**src/rtl/enc_cw_formatter_pkg.sv**
```systemverilog
// -----------------------------------------------------------------------------
// encoder_pkg
// Shared constants and types for the RS encoder codeword formatter.
//   EGF_DIM        bits per GF symbol
//   ENC_SYM        symbols per output beat
//   ENC_MES_LEN    message symbols per codeword (multiple of ENC_SYM)
//   ENC_PAR_LEN    parity symbols per codeword (multiple of ENC_SYM)
//   ENC_MES_BEATS / ENC_PAR_BEATS   beats per codeword section
//   egf_sym_t      one GF symbol
//   enc_cwf_state_t formatter FSM state {MES, PAR}
// -----------------------------------------------------------------------------
package encoder_pkg;

  localparam int EGF_DIM       = 8;
  localparam int ENC_SYM       = 4;
  localparam int ENC_MES_LEN   = 240;
  localparam int ENC_PAR_LEN   = 16;
  localparam int ENC_MES_BEATS = ENC_MES_LEN / ENC_SYM;
  localparam int ENC_PAR_BEATS = ENC_PAR_LEN / ENC_SYM;

  typedef logic [EGF_DIM-1:0] egf_sym_t;

  typedef enum logic {
    MES = 1'b0,
    PAR = 1'b1
  } enc_cwf_state_t;

  // Width of a counter that must reach max(a, b) - 1; never narrower than 1 bit.
  function automatic int cnt_width(input int a, input int b);
    int m;
    m = (a > b) ? a : b;
    return (m > 1) ? $clog2(m) : 1;
  endfunction

endpackage

```
**src/rtl/enc_cw_formatter_if.sv**
```systemverilog
// -----------------------------------------------------------------------------
// enc_cw_if
// Bundles the message input, parity input and codeword output stream of the
// codeword formatter.
//   slave  modport : formatter side (consumes mes/par, produces out_*)
//   master modport : environment side (drives mes/par/out_ready)
//
// Handshake: an output beat transfers on a rising edge where out_valid and
// out_ready are both 1; while out_valid=1 and out_ready=0 the beat (data and
// flags) is held unchanged. A message beat is consumed on a rising edge where
// mes_valid=1 and con_stall=0; con_stall=1 means mes_data is not taken and the
// upstream must freeze. par_valid is a single-cycle pulse with no back-pressure.
// -----------------------------------------------------------------------------
interface enc_cw_if #(
  parameter int EGF_DIM     = encoder_pkg::EGF_DIM,
  parameter int ENC_SYM     = encoder_pkg::ENC_SYM,
  parameter int ENC_PAR_LEN = encoder_pkg::ENC_PAR_LEN
) ();

  logic [ENC_SYM*EGF_DIM-1:0]     mes_data;
  logic                           mes_valid;
  logic [ENC_PAR_LEN*EGF_DIM-1:0] par_data;
  logic                           par_valid;
  logic                           out_ready;
  logic                           con_stall;
  logic [ENC_SYM*EGF_DIM-1:0]     out_data;
  logic                           out_valid;
  logic                           out_sop;
  logic                           out_eop;
  logic                           ovf_err;

  modport slave (
    input  mes_data, mes_valid, par_data, par_valid, out_ready,
    output con_stall, out_data, out_valid, out_sop, out_eop, ovf_err
  );

  modport master (
    output mes_data, mes_valid, par_data, par_valid, out_ready,
    input  con_stall, out_data, out_valid, out_sop, out_eop, ovf_err
  );

endinterface

```
**src/rtl/enc_cw_formatter_par_shadow.sv**
```systemverilog
// -----------------------------------------------------------------------------
// enc_par_shadow
// Holds one finished parity block and shifts it out highest-order beat first.
//   clk, rst_n     clock / asynchronous active-low reset
//   par_data_i     finished parity (index ENC_PAR_LEN-1 = highest order)
//   par_valid_i    single-cycle load pulse
//   shift_i        consume the current head beat this cycle
//   last_i         the beat being consumed is the final parity beat
//   par_full_o     shadow holds parity not yet fully emitted
//   head_o         highest-order ENC_SYM symbols of the shadow
//   ovf_err_o      sticky: a load arrived while the shadow was still full
// -----------------------------------------------------------------------------
module enc_par_shadow #(
  parameter int EGF_DIM     = encoder_pkg::EGF_DIM,
  parameter int ENC_SYM     = encoder_pkg::ENC_SYM,
  parameter int ENC_PAR_LEN = encoder_pkg::ENC_PAR_LEN
) (
  input  logic                           clk,
  input  logic                           rst_n,
  input  logic [ENC_PAR_LEN*EGF_DIM-1:0] par_data_i,
  input  logic                           par_valid_i,
  input  logic                           shift_i,
  input  logic                           last_i,
  output logic                           par_full_o,
  output logic [ENC_SYM*EGF_DIM-1:0]     head_o,
  output logic                           ovf_err_o
);

  import encoder_pkg::*;

  localparam int BEAT_W = ENC_SYM * EGF_DIM;
  localparam int PAR_W  = ENC_PAR_LEN * EGF_DIM;

  logic [PAR_W-1:0] shadow_q, shadow_d;
  logic             full_q, full_d;
  logic             ovf_q, ovf_d;
  logic             drain_done;

  // The final shift frees the shadow, so a load in the same cycle is accepted.
  assign drain_done = shift_i && last_i;

  always_comb begin
    shadow_d = shadow_q;
    full_d   = full_q;
    ovf_d    = ovf_q;
    if (shift_i) begin
      shadow_d = shadow_q << BEAT_W;
      if (last_i) begin
        full_d = 1'b0;
      end
    end
    if (par_valid_i) begin
      if (!full_q || drain_done) begin
        shadow_d = par_data_i;
        full_d   = 1'b1;
      end else begin
        ovf_d = 1'b1;
      end
    end
  end

  always_ff @(posedge clk or negedge rst_n) begin
    if (!rst_n) begin
      shadow_q <= '0;
      full_q   <= 1'b0;
      ovf_q    <= 1'b0;
    end else begin
      shadow_q <= shadow_d;
      full_q   <= full_d;
      ovf_q    <= ovf_d;
    end
  end

  assign par_full_o = full_q;
  assign head_o     = shadow_q[PAR_W-1 -: BEAT_W];
  assign ovf_err_o  = ovf_q;

endmodule

```
**src/rtl/enc_cw_formatter.sv**
```systemverilog
// -----------------------------------------------------------------------------
// enc_cw_formatter
// Assembles each systematic RS codeword onto one beat-wide stream: all message
// beats first, then the parity beats from the parity shadow.
//   clk, rst_n       clock / asynchronous active-low reset
//   bus (slave)      mes_data/mes_valid, par_data/par_valid, out_ready in;
//                    con_stall, out_data/out_valid/out_sop/out_eop, ovf_err out
//   dbg_state_o      current FSM state
//   dbg_beat_cnt_o   beat counter within the current section, zero-extended
// con_stall is combinational: the upstream is frozen whenever the formatter
// is in PAR or the output register cannot accept a new beat.
// -----------------------------------------------------------------------------
module enc_cw_formatter #(
  parameter int EGF_DIM     = encoder_pkg::EGF_DIM,
  parameter int ENC_SYM     = encoder_pkg::ENC_SYM,
  parameter int ENC_MES_LEN = encoder_pkg::ENC_MES_LEN,
  parameter int ENC_PAR_LEN = encoder_pkg::ENC_PAR_LEN
) (
  input  logic                        clk,
  input  logic                        rst_n,
  enc_cw_if.slave                     bus,
  output encoder_pkg::enc_cwf_state_t dbg_state_o,
  output logic [15:0]                 dbg_beat_cnt_o
);

  import encoder_pkg::*;

  localparam int BEAT_W    = ENC_SYM * EGF_DIM;
  localparam int MES_BEATS = ENC_MES_LEN / ENC_SYM;
  localparam int PAR_BEATS = ENC_PAR_LEN / ENC_SYM;
  localparam int CNT_W     = cnt_width(MES_BEATS, PAR_BEATS);

  localparam logic [CNT_W-1:0] MES_LAST = CNT_W'(MES_BEATS - 1);
  localparam logic [CNT_W-1:0] PAR_LAST = CNT_W'(PAR_BEATS - 1);

  enc_cwf_state_t    state_q;
  logic [CNT_W-1:0]  beat_cnt_q;
  logic [BEAT_W-1:0] out_data_q;
  logic              out_valid_q;
  logic              out_sop_q;
  logic              out_eop_q;

  logic              slot_free;
  logic              con_stall;
  logic              mes_take;
  logic              par_emit;
  logic              par_last;
  logic              par_full;
  logic [BEAT_W-1:0] par_head;
  logic              ovf_err;

  // The output register can take a new beat when empty or being drained now.
  assign slot_free = !out_valid_q || bus.out_ready;
  assign con_stall = !((state_q == MES) && slot_free);
  assign mes_take  = bus.mes_valid && !con_stall;
  assign par_emit  = (state_q == PAR) && slot_free && par_full;
  assign par_last  = (beat_cnt_q == PAR_LAST);

  enc_par_shadow #(
    .EGF_DIM     (EGF_DIM),
    .ENC_SYM     (ENC_SYM),
    .ENC_PAR_LEN (ENC_PAR_LEN)
  ) u_shadow (
    .clk         (clk),
    .rst_n       (rst_n),
    .par_data_i  (bus.par_data),
    .par_valid_i (bus.par_valid),
    .shift_i     (par_emit),
    .last_i      (par_last),
    .par_full_o  (par_full),
    .head_o      (par_head),
    .ovf_err_o   (ovf_err)
  );

  always_ff @(posedge clk or negedge rst_n) begin
    if (!rst_n) begin
      state_q     <= MES;
      beat_cnt_q  <= '0;
      out_data_q  <= '0;
      out_valid_q <= 1'b0;
      out_sop_q   <= 1'b0;
      out_eop_q   <= 1'b0;
    end else begin
      case (state_q)
        MES: begin
          if (mes_take) begin
            out_data_q  <= bus.mes_data;
            out_valid_q <= 1'b1;
            out_sop_q   <= (beat_cnt_q == '0);
            out_eop_q   <= 1'b0;
            if (beat_cnt_q == MES_LAST) begin
              beat_cnt_q <= '0;
              state_q    <= PAR;
            end else begin
              beat_cnt_q <= beat_cnt_q + 1'b1;
            end
          end else if (slot_free) begin
            out_valid_q <= 1'b0;
            out_sop_q   <= 1'b0;
            out_eop_q   <= 1'b0;
          end
        end
        PAR: begin
          if (slot_free) begin
            if (par_full) begin
              out_data_q  <= par_head;
              out_valid_q <= 1'b1;
              out_sop_q   <= 1'b0;
              out_eop_q   <= par_last;
              if (par_last) begin
                beat_cnt_q <= '0;
                state_q    <= MES;
              end else begin
                beat_cnt_q <= beat_cnt_q + 1'b1;
              end
            end else begin
              // Parity not ready yet: emit a bubble, keep position.
              out_valid_q <= 1'b0;
              out_sop_q   <= 1'b0;
              out_eop_q   <= 1'b0;
            end
          end
        end
        default: state_q <= MES;
      endcase
    end
  end

  assign bus.con_stall = con_stall;
  assign bus.out_data  = out_data_q;
  assign bus.out_valid = out_valid_q;
  assign bus.out_sop   = out_sop_q;
  assign bus.out_eop   = out_eop_q;
  assign bus.ovf_err   = ovf_err;

  assign dbg_state_o    = state_q;
  assign dbg_beat_cnt_o = 16'(beat_cnt_q);

endmodule
```
**src/flat_wrapper.sv**
```systemverilog
// flat-port wrapper written by rule: the top's interface ports become plain ports
module enc_cw_formatter_flat import encoder_pkg::*;
#(
  parameter int EGF_DIM     = encoder_pkg::EGF_DIM,
  parameter int ENC_SYM     = encoder_pkg::ENC_SYM,
  parameter int ENC_MES_LEN = encoder_pkg::ENC_MES_LEN,
  parameter int ENC_PAR_LEN = encoder_pkg::ENC_PAR_LEN
)
  (clk, rst_n, dbg_state_o, dbg_beat_cnt_o, bus_mes_data, bus_mes_valid, bus_par_data, bus_par_valid, bus_out_ready, bus_con_stall, bus_out_data, bus_out_valid, bus_out_sop, bus_out_eop, bus_ovf_err);
  enc_cw_if #(.EGF_DIM(EGF_DIM), .ENC_SYM(ENC_SYM), .ENC_PAR_LEN(ENC_PAR_LEN)) bus_i ();
  input  logic clk;
  input  logic rst_n;
  output encoder_pkg::enc_cwf_state_t dbg_state_o;
  output logic [15:0] dbg_beat_cnt_o;
  input wire logic [$bits(bus_i.mes_data)-1:0] bus_mes_data;
  input wire logic [$bits(bus_i.mes_valid)-1:0] bus_mes_valid;
  input wire logic [$bits(bus_i.par_data)-1:0] bus_par_data;
  input wire logic [$bits(bus_i.par_valid)-1:0] bus_par_valid;
  input wire logic [$bits(bus_i.out_ready)-1:0] bus_out_ready;
  output wire logic [$bits(bus_i.con_stall)-1:0] bus_con_stall;
  output wire logic [$bits(bus_i.out_data)-1:0] bus_out_data;
  output wire logic [$bits(bus_i.out_valid)-1:0] bus_out_valid;
  output wire logic [$bits(bus_i.out_sop)-1:0] bus_out_sop;
  output wire logic [$bits(bus_i.out_eop)-1:0] bus_out_eop;
  output wire logic [$bits(bus_i.ovf_err)-1:0] bus_ovf_err;
  assign bus_i.mes_data = bus_mes_data;
  assign bus_i.mes_valid = bus_mes_valid;
  assign bus_i.par_data = bus_par_data;
  assign bus_i.par_valid = bus_par_valid;
  assign bus_i.out_ready = bus_out_ready;
  assign bus_con_stall = bus_i.con_stall;
  assign bus_out_data = bus_i.out_data;
  assign bus_out_valid = bus_i.out_valid;
  assign bus_out_sop = bus_i.out_sop;
  assign bus_out_eop = bus_i.out_eop;
  assign bus_ovf_err = bus_i.ovf_err;
  enc_cw_formatter #(.EGF_DIM(EGF_DIM), .ENC_SYM(ENC_SYM), .ENC_MES_LEN(ENC_MES_LEN), .ENC_PAR_LEN(ENC_PAR_LEN)) u_core (.clk(clk), .rst_n(rst_n), .bus(bus_i), .dbg_state_o(dbg_state_o), .dbg_beat_cnt_o(dbg_beat_cnt_o));
endmodule
```
**config.mk**
```make
export PLATFORM = asap7
export DESIGN_NAME = enc_cw_formatter_flat
export DESIGN_NICKNAME = d
export VERILOG_FILES = /design/src/rtl/enc_cw_formatter_pkg.sv /design/src/rtl/enc_cw_formatter_if.sv /design/src/rtl/enc_cw_formatter_par_shadow.sv /design/src/rtl/enc_cw_formatter.sv /design/src/flat_wrapper.sv
export SDC_FILE = /design/constraint.sdc
export NUM_CORES = 1
export LEC_CHECK = 0
export ABC_AREA = 0
export ABC_CLOCK_PERIOD_IN_PS = 270
export BUFFER_PORTS_ARGS = -buffer_cell BUFx2_ASAP7_75t_R
export CAP_MARGIN = 10
export CELL_PAD_IN_SITES_DETAIL_PLACEMENT = 2
export CELL_PAD_IN_SITES_GLOBAL_PLACEMENT = 2
export CORE_ASPECT_RATIO = 0.75
export CORE_UTILIZATION = 34
export CORNER = TC
export CTS_CLUSTER_DIAMETER = 5
export DETAILED_ROUTE_END_ITERATION = 8
export GPL_TIMING_DRIVEN = 0
export PLACE_DENSITY = 0.81
export SLEW_MARGIN = 20
export SYNTH_ARGS = -nofsm -noshare
export SYNTH_HDL_FRONTEND = slang
export SYNTH_SLANG_ARGS = --single-unit
```
**constraint.sdc**
```tcl
# times in ps, capacitances in fF
create_clock -name clk -period 270 [get_ports clk]
set_input_delay 81 -clock clk [delete_from_list [all_inputs] [get_ports clk]]
set_output_delay 81 -clock clk [all_outputs]
set_load 10 [all_outputs]
```
==> results.yml, run 1 <==
clock_network:
  clockRootBuffer: "BUFx8"
  clockBufferDepth: 2
  clk_pin_slew_worst_paths_ps: 14
  cts_max_level: 4
  cts_tree: "done"
  cts_buffers: 17
  cts.sinks: 172
  clkLatencyLatePin_ps: 81
placement:
  place_congestion: 0.567
  placed_cell_area_um2: 163
  placed_cells: 1425
  dp_hpwl_um: 3160
  port_buffers: 207
  pre_cts_ws_ps: -60.6
layout:
  stdcell_count: 1573
  layout_commonest_cell: "BUFx2"
  post-route-util_pct: 49.6
  layout_common_cells: "BUFx2, DFFASRHQNx1, TIEHIx1"
  syn2layout_area_growth_pct: 43.8
  drive_gt1_share_pct: 45.3
  stdcell_area_um2: 194
  layout.nets: 1600
  diodes: 0
detailed_routing:
  firstDrtPassIters: 4
  wl_per_cell_um: 2.87
  vias: 11500
  ant_nets: 0
  m4_length_um: 396
  wl_m2_um: 1800
  routed_wl_um: 4510
  viasPerCell: 7.33
  remaining_drc_errors: 0
  wl_m3_um: 2160
  drt_iter0_drc: 229
timing:
  layout_setup_ws_ps: -56.9
  maxSlewViolCount: 0
  slew_headroom_pct: 68.2
  setup_tns_ps: -3272
  fin_crit_ps: 327
  rsz0062_at_grt: "true"
  hold_viol: 0
  period_share_pct: 121
  setup_violations: 163
  max_slew.worst_pin.slew_ps: 102
  timing.fmax_ghz: 3.06
  finClkSkew_ps: 5.73
worst_setup_path:
  cp-start-kind: "flop"
  end_kind: "output port"
  required_ps: 189
  crit_fanout: 2
  r2r-start: "u_core.beat_cnt_q[4]"
  crit_start: "u_core.bus.out_valid"
  critPathKind: "flop to output port"
  cp.arrival_ps: 246
global_route:
  grt_overflow_total: 0
  grt_usage_pct: 11.0
  gr-usage-m4_pct: 3.41
  grt_pass1_vias: 10800
  grt_most_used_layer: "M2"
  use_m3_pct: 21.7
  grt_first_pass_wirelength_um: 6430
  use_m2_pct: 26.4
  grt_max_degree: 66
die:
  pin_count: 219
  die_h_um: 19.2
  dieArea_um2: 481
  dieWidth_um: 25.0
  coreArea_um2: 390
  rows: 63
  start_util_pct: 34.5
pwr:
  power-per-cell-area_nw_per_um2: 22900
  seqPwrFrac_pct: 32.2
  switchingPower_w: 0.00170
  pwr-share-comb_pct: 48.5
  p_leak_nw: 185
  p_clk_share_pct: 19.3
  peakVddDrop_mv: 8.78
  swShare_pct: 38.3
  p_int_w: 0.00273
run:
  drv_cap: 0
synthesis:
  async_flop_share_pct: 100
  yosysUniqueCellTypes: 28
  synth_top_flop_cell: "DFFASRHQNx1"
  synth_seq_area_share_pct: 48.4
  syn_area_um2: 135
  ys_ff_latch: 172
  synth_warnings: 1
  synthCells: 909
  syn_avg_cell_area_um2: 0.148
  synth_top_area_share_pct: 48.4
  yosys-top-cells-area: "DFFASRHQNx1, AOI21x1, OA21x2"
  yosys.area.top_type: "DFFASRHQNx1"
hold_path:
  hold_class: "input pin to async pin"
status:
  run_status: "finished, violations left"
  violations: "setup timing"
[per-stage QoR]
| stage | hold slack [ps] | total power, W |
|---|---|---|
| 3_3_place_gp | 58.1 | 0.00308 |
| 2_1_floorplan | 56.0 | 0.00276 |
| 5_1_grt | 4.70 | 0.00457 |
| 4_1_cts | 4.72 | 0.00431 |
| 6_report | 7.69 | 0.00443 |
| 3_5_place_dp | 58.4 | 0.00312 |
[Yosys cell counts, types with 2 or more instances]
| cell type | number |
|---|---|
| DFFASRHQNx1 | 172 |
| AOI21x1 | 129 |
| AND3x1 | 99 |
| OA21x2 | 98 |
| BUFx2 | 92 |
| AO21x1 | 63 |
| INVx1 | 44 |
| AO21x2 | 40 |
| NAND2x1 | 36 |
| NOR2x1 | 36 |
| OA211x2 | 33 |
| AO32x1 | 32 |
| BUFx3 | 9 |
| OR4x1 | 4 |
| AND2x2 | 3 |
| AND4x1 | 3 |
| OR2x2 | 3 |
| NOR2x2 | 2 |
| OAI21x1 | 2 |
[what timing repair did]
| item | 4_1_cts | 5_1_grt |
|---|---|---|
| setup buffers | 75 | 27 |
| endpoints found under the setup margin | 206 | 197 |
| hold buffers | 1 | 0 |
| pin swaps | 28 | 53 |
| cloned | 15 | 7 |
| hold endpoints to repair | 11 | 0 |
| gates resized for setup | 285 | 92 |
[layout make-up]
type / count / area (µm²)
Clock inverter: 7 / 0.598
Multi-Input combinational cell: 589 / 60.3
Inverter: 44 / 2.13
Buffer: 99 / 12.7
Tie cell: 182 / 7.96
Fill cell: 2490 / 197
Clock buffer: 24 / 6.65
Sequential cell: 172 / 65.2
Timing Repair Buffer: 330 / 34.6
Tap cell: 126 / 3.67
[registers in the layout, indices dropped and copies added, names as in the netlist]
| signal | cells |
|---|---|
| u_core.dbg_state_o | 1 |
| u_core.bus.out_data | 32 |
| u_core.u_shadow.par_full_o | 1 |
| u_core.bus.out_sop | 1 |
| u_core.bus.out_eop | 1 |
| u_core.u_shadow.ovf_err_o | 1 |
| u_core.bus.out_valid | 1 |
| u_core.u_shadow.shadow_q | 128 |
| u_core.beat_cnt_q | 6 |
[path summary, 6_finish.rpt]
path                                                 end  slack [ps]  cells past startpoint
max reg2reg                u_core.u_shadow.shadow_q[109]         -34                      8
max in group asynchronous        u_core.bus.out_data[12]         129                      4
max                                        bus_con_stall         -57                      5
min                         u_core.u_shadow.shadow_q[31]           8                      2
min reg2reg                      u_core.bus.out_data[15]          71                      2
min in group clk            u_core.u_shadow.shadow_q[15]          25                      2
[critical path: stages, from the launching register on]
cell	delay, ps
DFFASRHQNx1	60
OR2x2	30
BUFx6f	19
BUFx12f	17
NAND2x2	11
BUFx6f	25
[layer usage]
| metal | up-vias | part of all wire [%] |
|---|---|---|
| M1 | 4076 | - |
| M2 | 6675 | 40 |
| M3 | 636 | 48 |
| M4 | 145 | 8.8 |
| M5 | 0 | 3.6 |
| M6 | 0 | 0 |
| M7 | - | 0 |
[logic make-up after synthesis]
| group | synth area share [%] |
|---|---|
| AOI/OAI and AO/OA | 31.6 |
| and+or+nand+nor | 12.7 |
| DFF | 48.4 |
| buffers and inverters | 7.10 |
| other | 0.0649 |
| xor gates and xnor gates | 0.119 |
[power by group through the flow]
stage	registers (W)	logic (W)	clock network (W)
2_1_floorplan	0.00139	0.00138	0
3_3_place_gp	0.00146	0.00163	0
4_1_cts	0.00142	0.00202	0.000863
6_report	0.00143	0.00215	0.000857
3_5_place_dp	0.00146	0.00166	0
5_1_grt	0.00145	0.00223	0.000888
Note: power is estimated with default switching activity, not from simulation.
==> inputs of run 2 (changes only) <==
ABC_CLOCK_PERIOD_IN_PS = 290   (was 270)
SETUP_SLACK_MARGIN = 2.0   (was not set)
clock period = 290 ps   (was 270 ps; I/O delays follow)
==> results.yml, run 2 (synthesis results as in run 1) <==
clock_network:
  cts_hold_buf: 0
  cts_buffers: 17
  cts_tree: "done"
  clk_pin_slew_worst_paths_ps: 15
  cts_max_level: 4
  clockBufferDepth: 2
  cts.sinks: 172
  clockRootBuffer: "BUFx8"
  clkLatencyLatePin_ps: 80
worst_setup_path:
  end_kind: "output port"
  r2r-start: "u_core.beat_cnt_q[5]"
  reg2regPathDepth: 9
  cp_slowest_cell: "DFFASRHQNx1"
  max_stage_delay_ps: 61
  timing.rr.end: "u_core.u_shadow.shadow_q[37]"
  cp_num_buf_inv: 3
  path_depth: 5
  cp.arrival_ps: 246
  reg2reg_slack_ps: -25
  path_delay_family: "buffers and inverters"
  path_cells: "OR2x2, BUFx6f, BUFx12f, NAND2x2, BUFx6f"
  crit_start: "u_core.bus.out_valid"
  cp-start-kind: "flop"
  critPathKind: "flop to output port"
  crit_end: "bus_con_stall"
  crit_fanout: 2
  required_ps: 203
  crit_top_cell: "BUFx6f"
layout:
  seq_area_um2: 65.2
  layout.nets: 1550
  multi_input_area_um2: 60.1
  top_register: "u_core.u_shadow.shadow_q"
  drive_gt1_share_pct: 43.1
  layout_common_cells: "BUFx2, DFFASRHQNx1, TIEHIx1"
  diodes: 0
  layout_commonest_cell: "BUFx2"
  largest_reg_flops: 128
  fillerInstances: 2444
  syn2layout_area_growth_pct: 37.8
placement:
  port_buffers: 207
  dp_hpwl_um: 3130
  place_congestion: 0.566
  pre_cts_ws_ps: -50.8
detailed_routing:
  vias: 11100
  wl_per_cell_um: 2.80
  ant_nets: 0
  viasPerCell: 7.26
  drt_iter0_drc: 263
  routed_wl_um: 4270
  firstDrtPassIters: 4
  remaining_drc_errors: 0
pwr:
  peakVddDrop_mv: 6.88
  power-per-cell-area_nw_per_um2: 20900
  p_leak_nw: 170
global_route:
  grt_pass1_vias: 10300
  grt_overflow_total: 0
  grt_first_pass_wirelength_um: 5990
  grt_usage_pct: 10.2
  grt_max_degree: 60
die:
  pin_count: 219
  coreArea_um2: 390
  die_h_um: 19.2
  dieWidth_um: 25.0
  dieArea_um2: 481
  rows: 63
  start_util_pct: 34.5
timing:
  layout_setup_ws_ps: -42.5
  hold_viol: 0
  fin_crit_ps: 333
  max_slew.worst_pin.slew_ps: 118
  rsz0062_at_grt: "true"
  period_share_pct: 115
  finClkSkew_ps: 6.74
  maxSlewViolCount: 0
  timing.fmax_ghz: 3.01
  setup_violations: 107
  setup_tns_ps: -1197
  slew_headroom_pct: 63.0
run:
  drv_cap: 0
hold_path:
  hold_class: "input pin to async pin"
status:
  violations: "setup timing"
  run_status: "finished, violations left"
run 2: area by class of cell:
cell class / count / area share (%)
clock inverter: 9 / 0.699
tap: 126 / 1.98
sequential: 172 / 35.1
timing repair buffer: 279 / 14.3
tie: 182 / 4.29
inverter: 44 / 1.12
multi-input combinational: 589 / 32.4
clock buffer: 23 / 3.43
buffer: 100 / 6.71
run 2: routing by layer:
layer / up-vias / routed length (µm) / global-route usage, %
M6: 0 / 0 / 0
M4: 148 / 349 / 2.85
M5: 0 / 182 / 3.06
M2: 6337 / 1780 / 26.0
M7: - / 0 / 0
M1: 3977 / - / -
M3: 609 / 1960 / 18.6
run 2: power breakdown:
part           internal, W  switching [W]
Combinational     0.000793       0.000963
Sequential         0.00108       0.000253
Clock             0.000479       0.000315
run 2: worst reg2reg max path: cells and delay by family (launching register included):
| kind | cells | stage delay (ps) |
|---|---|---|
| buffers and inverters | 5 | 107 |
| and+or+nand+nor | 2 | 87 |
| DFF | 1 | 60 |
| AOI/OAI and AO/OA | 2 | 38 |
run 2: metrics by stage:
stage	hold slack [ps]	total power (W)	area, µm²	util (%)	std cells
floorplan	56.0	0.00257	143	-	1089
global placement	57.9	0.00287	162	41.4	1422
detailed placement	58.2	0.00290	162	41.6	1424
global route	5.97	0.00401	186	47.6	1524
CTS	8.44	0.00381	175	44.9	1482
finish	10.1	0.00389	186	47.6	1524
run 2: what timing repair did:
item / 4_1_cts / 5_1_grt
setup buffers: 28 / 19
endpoints found under the setup margin: 189 / 159
pin swaps: 5 / 49
gates cloned: 0 / 23
resized for setup: 125 / 139
run 2: worst min path at each step:
stage | startpoint | end | slack, ps | cells past startpoint
final | rst_n | u_core.bus.out_data[9] | 10 | 1
after global routing | rst_n | u_core.bus.out_data[12] | 6 | 1
after CTS | rst_n | u_core.bus.out_data[9] | 8 | 1
after detailed placement | u_core.bus.out_data[7] | u_core.bus.out_data[7] | 58 | 1
after global placement | u_core.bus.out_data[1] | u_core.bus.out_data[1] | 58 | 1
after floorplan | u_core.bus.out_data[0] | u_core.bus.out_data[0] | 56 | 1
==> inputs of run 3 (changes only) <==
--- a/config.mk
+++ b/config.mk
@@ -11,6 +11,6 @@
 export CAP_MARGIN = 10
-export CELL_PAD_IN_SITES_DETAIL_PLACEMENT = 2
-export CELL_PAD_IN_SITES_GLOBAL_PLACEMENT = 2
+export CELL_PAD_IN_SITES_DETAIL_PLACEMENT = 0
+export CELL_PAD_IN_SITES_GLOBAL_PLACEMENT = 1
 export CORE_ASPECT_RATIO = 0.75
-export CORE_UTILIZATION = 34
+export CORE_UTILIZATION = 40
 export CORNER = TC
@@ -19,3 +19,3 @@
 export GPL_TIMING_DRIVEN = 0
-export PLACE_DENSITY = 0.81
+export PLACE_DENSITY = 0.8
 export SETUP_SLACK_MARGIN = 2.0
==> constraint.sdc (replaced) <==
# times in ps, capacitances in fF
create_clock -name clk -period 290 [get_ports clk]
set_input_delay 58 -clock clk [delete_from_list [all_inputs] [get_ports clk]]
set_output_delay 58 -clock clk [all_outputs]
set_load 10 [all_outputs]
==> results.yml, run 3 (synthesis results as in run 1) <==
status:
  run_status: "finished, violations left"
  violations: "setup timing"
worst_setup_path:
  critPathKind: "flop to output port"
  reg2reg_slack_ps: -4
  crit_fanout: 2
  reg2regPathDepth: 8
  cp_num_buf_inv: 3
  required_ps: 232
  end_kind: "output port"
  r2r-start: "u_core.bus.out_valid"
  crit_top_cell: "BUFx6f"
  path_cells: "OR2x2, BUFx6f, BUFx12f, NAND2x2, BUFx6f"
  cp_slowest_cell: "DFFASRHQNx1"
  crit_end: "bus_con_stall"
  cp.arrival_ps: 253
  path_depth: 5
  max_stage_delay_ps: 62
  cp-start-kind: "flop"
  timing.rr.end: "u_core.u_shadow.shadow_q[122]"
  path_delay_family: "flip-flops"
  crit_start: "u_core.bus.out_valid"
global_route:
  grt_usage_pct: 10.6
  grt_overflow_total: 0
  grt_max_degree: 64
  grt_first_pass_wirelength_um: 5480
  grt_pass1_vias: 9955
hold_path:
  hold_class: "input pin to flop"
  hold_path_depth: 3
pwr:
  power-per-cell-area_nw_per_um2: 19700
  peakVddDrop_mv: 9.37
  p_leak_nw: 149
clock_network:
  clockRootBuffer: "BUFx4"
  cts.sinks: 172
  clockBufferDepth: 2
  cts_buffers: 17
  clk_pin_slew_worst_paths_ps: 19
  cts_tree: "done"
  cts_max_level: 4
  clkLatencyLatePin_ps: 89
timing:
  whs_ps: 3.89
  max_slew.worst_pin.slew_ps: 136
  setup_violations: 30
  fin_crit_ps: 311
  timing.fmax_ghz: 3.21
  maxSlewViolCount: 0
  layout_setup_ws_ps: -21.2
  hold_viol: 0
  finClkSkew_ps: 5.89
  rsz0062_at_grt: "true"
  period_share_pct: 107
  slew_headroom_pct: 57.5
die:
  dieWidth_um: 23.2
  dieArea_um2: 415
  start_util_pct: 40.8
  coreArea_um2: 331
  rows: 58
  pin_count: 219
  die_h_um: 17.9
placement:
  port_buffers: 207
  dp_hpwl_um: 2840
  place_congestion: 0.577
layout:
  diodes: 0
  layout_commonest_cell: "BUFx2"
  layout.nets: 1586
  top_register: "u_core.u_shadow.shadow_q"
  seq_area_um2: 65.2
  layout_common_cells: "BUFx2, DFFASRHQNx1, TIEHIx1"
  multi_input_area_um2: 60.2
  syn2layout_area_growth_pct: 33.7
  largest_reg_flops: 128
  fillerInstances: 1847
  drive_gt1_share_pct: 44.4
  post-route-util_pct: 54.5
detailed_routing:
  m4_length_um: 440
  viasPerCell: 7.12
  ant_nets: 0
  wl_per_cell_um: 2.39
  drt_iter0_drc: 199
  remaining_drc_errors: 0
  vias: 11000
  wl_m3_um: 1660
  routed_wl_um: 3710
  wl_m2_um: 1470
  firstDrtPassIters: 4
run:
  drv_cap: 0
## run 3: cell types whose count changed in the layout (fill, tap and decap cells not counted), sizes merged
| cell | previous run | this run |
|---|---|---|
| BUF | 402 | 435 |
| INV | 51 | 56 |
| CKINVDC | 2 | 0 |
## run 3: area by class of cell
| class | instances | area share, % |
|---|---|---|
| Clock inverter | 12 | 0.607 |
| Tap cell | 116 | 1.88 |
| Buffer | 100 | 6.07 |
| Timing Repair Buffer | 315 | 14.2 |
| Multi-Input combinational cell | 589 | 33.4 |
| Clock buffer | 20 | 2.10 |
| Sequential cell | 172 | 36.2 |
| Tie cell | 182 | 4.42 |
| Inverter | 44 | 1.10 |
## run 3: worst register-to-register path, stage by stage, from the launching register on
cell,delay (ps)
DFFASRHQNx1,60
OR2x2,27
BUFx3,20
AND5x2,51
BUFx6f,28
BUFx6f,21
BUFx6f,25
OA21x2,26
AO21x2,16
## run 3: layer usage
layer  vias up  part of all wire [%]  global-route usage, %
M7           -                     0                      0
M6           2                     0                      0
M5           4                   3.7                   3.07
M4         138                    12                   3.55
M3         763                    45                   19.1
M2        6081                    40                   27.0
M1        4049                     -                      -
## run 3: worst min path at each step
stage / to / slack [ps] / from
global placement: u_core.bus.out_data[13] / 58 / u_core.bus.out_data[13]
floorplan: u_core.beat_cnt_q[0] / 37 / rst_n
CTS: u_core.u_shadow.shadow_q[104] / 0.1 / bus_par_data[104]
finish: u_core.u_shadow.shadow_q[107] / 4 / bus_par_data[107]
detailed placement: u_core.bus.out_data[6] / 58 / u_core.bus.out_data[6]
global route: u_core.u_shadow.shadow_q[64] / 0.1 / bus_par_data[64]
## run 3: timing repair
item                                   CTS  global route
setup endpoints to repair              147           135
setup buffers                           19             6
resized for setup                       99            41
cloned                                   5             4
hold buffers                            36            35
pin swaps                               43             4
endpoints found under the hold margin   64            35
## run 3: metrics by stage
| stage | total power [W] | instance area (µm²) | cells | TNS (ps) | setup WS [ps] |
|---|---|---|---|---|---|
| after floorplan | 0.00257 | 143 | 1089 | 0 | 6.43 |
| after global placement | 0.00285 | 161 | 1412 | -15458 | -89.0 |
| after detailed placement | 0.00288 | 162 | 1415 | -3029 | -37.3 |
| after CTS | 0.00352 | 175 | 1506 | -71.1 | -23.8 |
| after global routing | 0.00367 | 180 | 1550 | -233 | -30.3 |
| final | 0.00355 | 180 | 1550 | -62.6 | -21.2 |
## run 3: power breakdown
| part | switching, W | leakage, nW | internal, W |
|---|---|---|---|
| Sequential | 0.000250 | 30.0 | 0.00108 |
| Clock | 0.000286 | 6.88 | 0.000288 |
| Combinational | 0.000925 | 112 | 0.000726 |
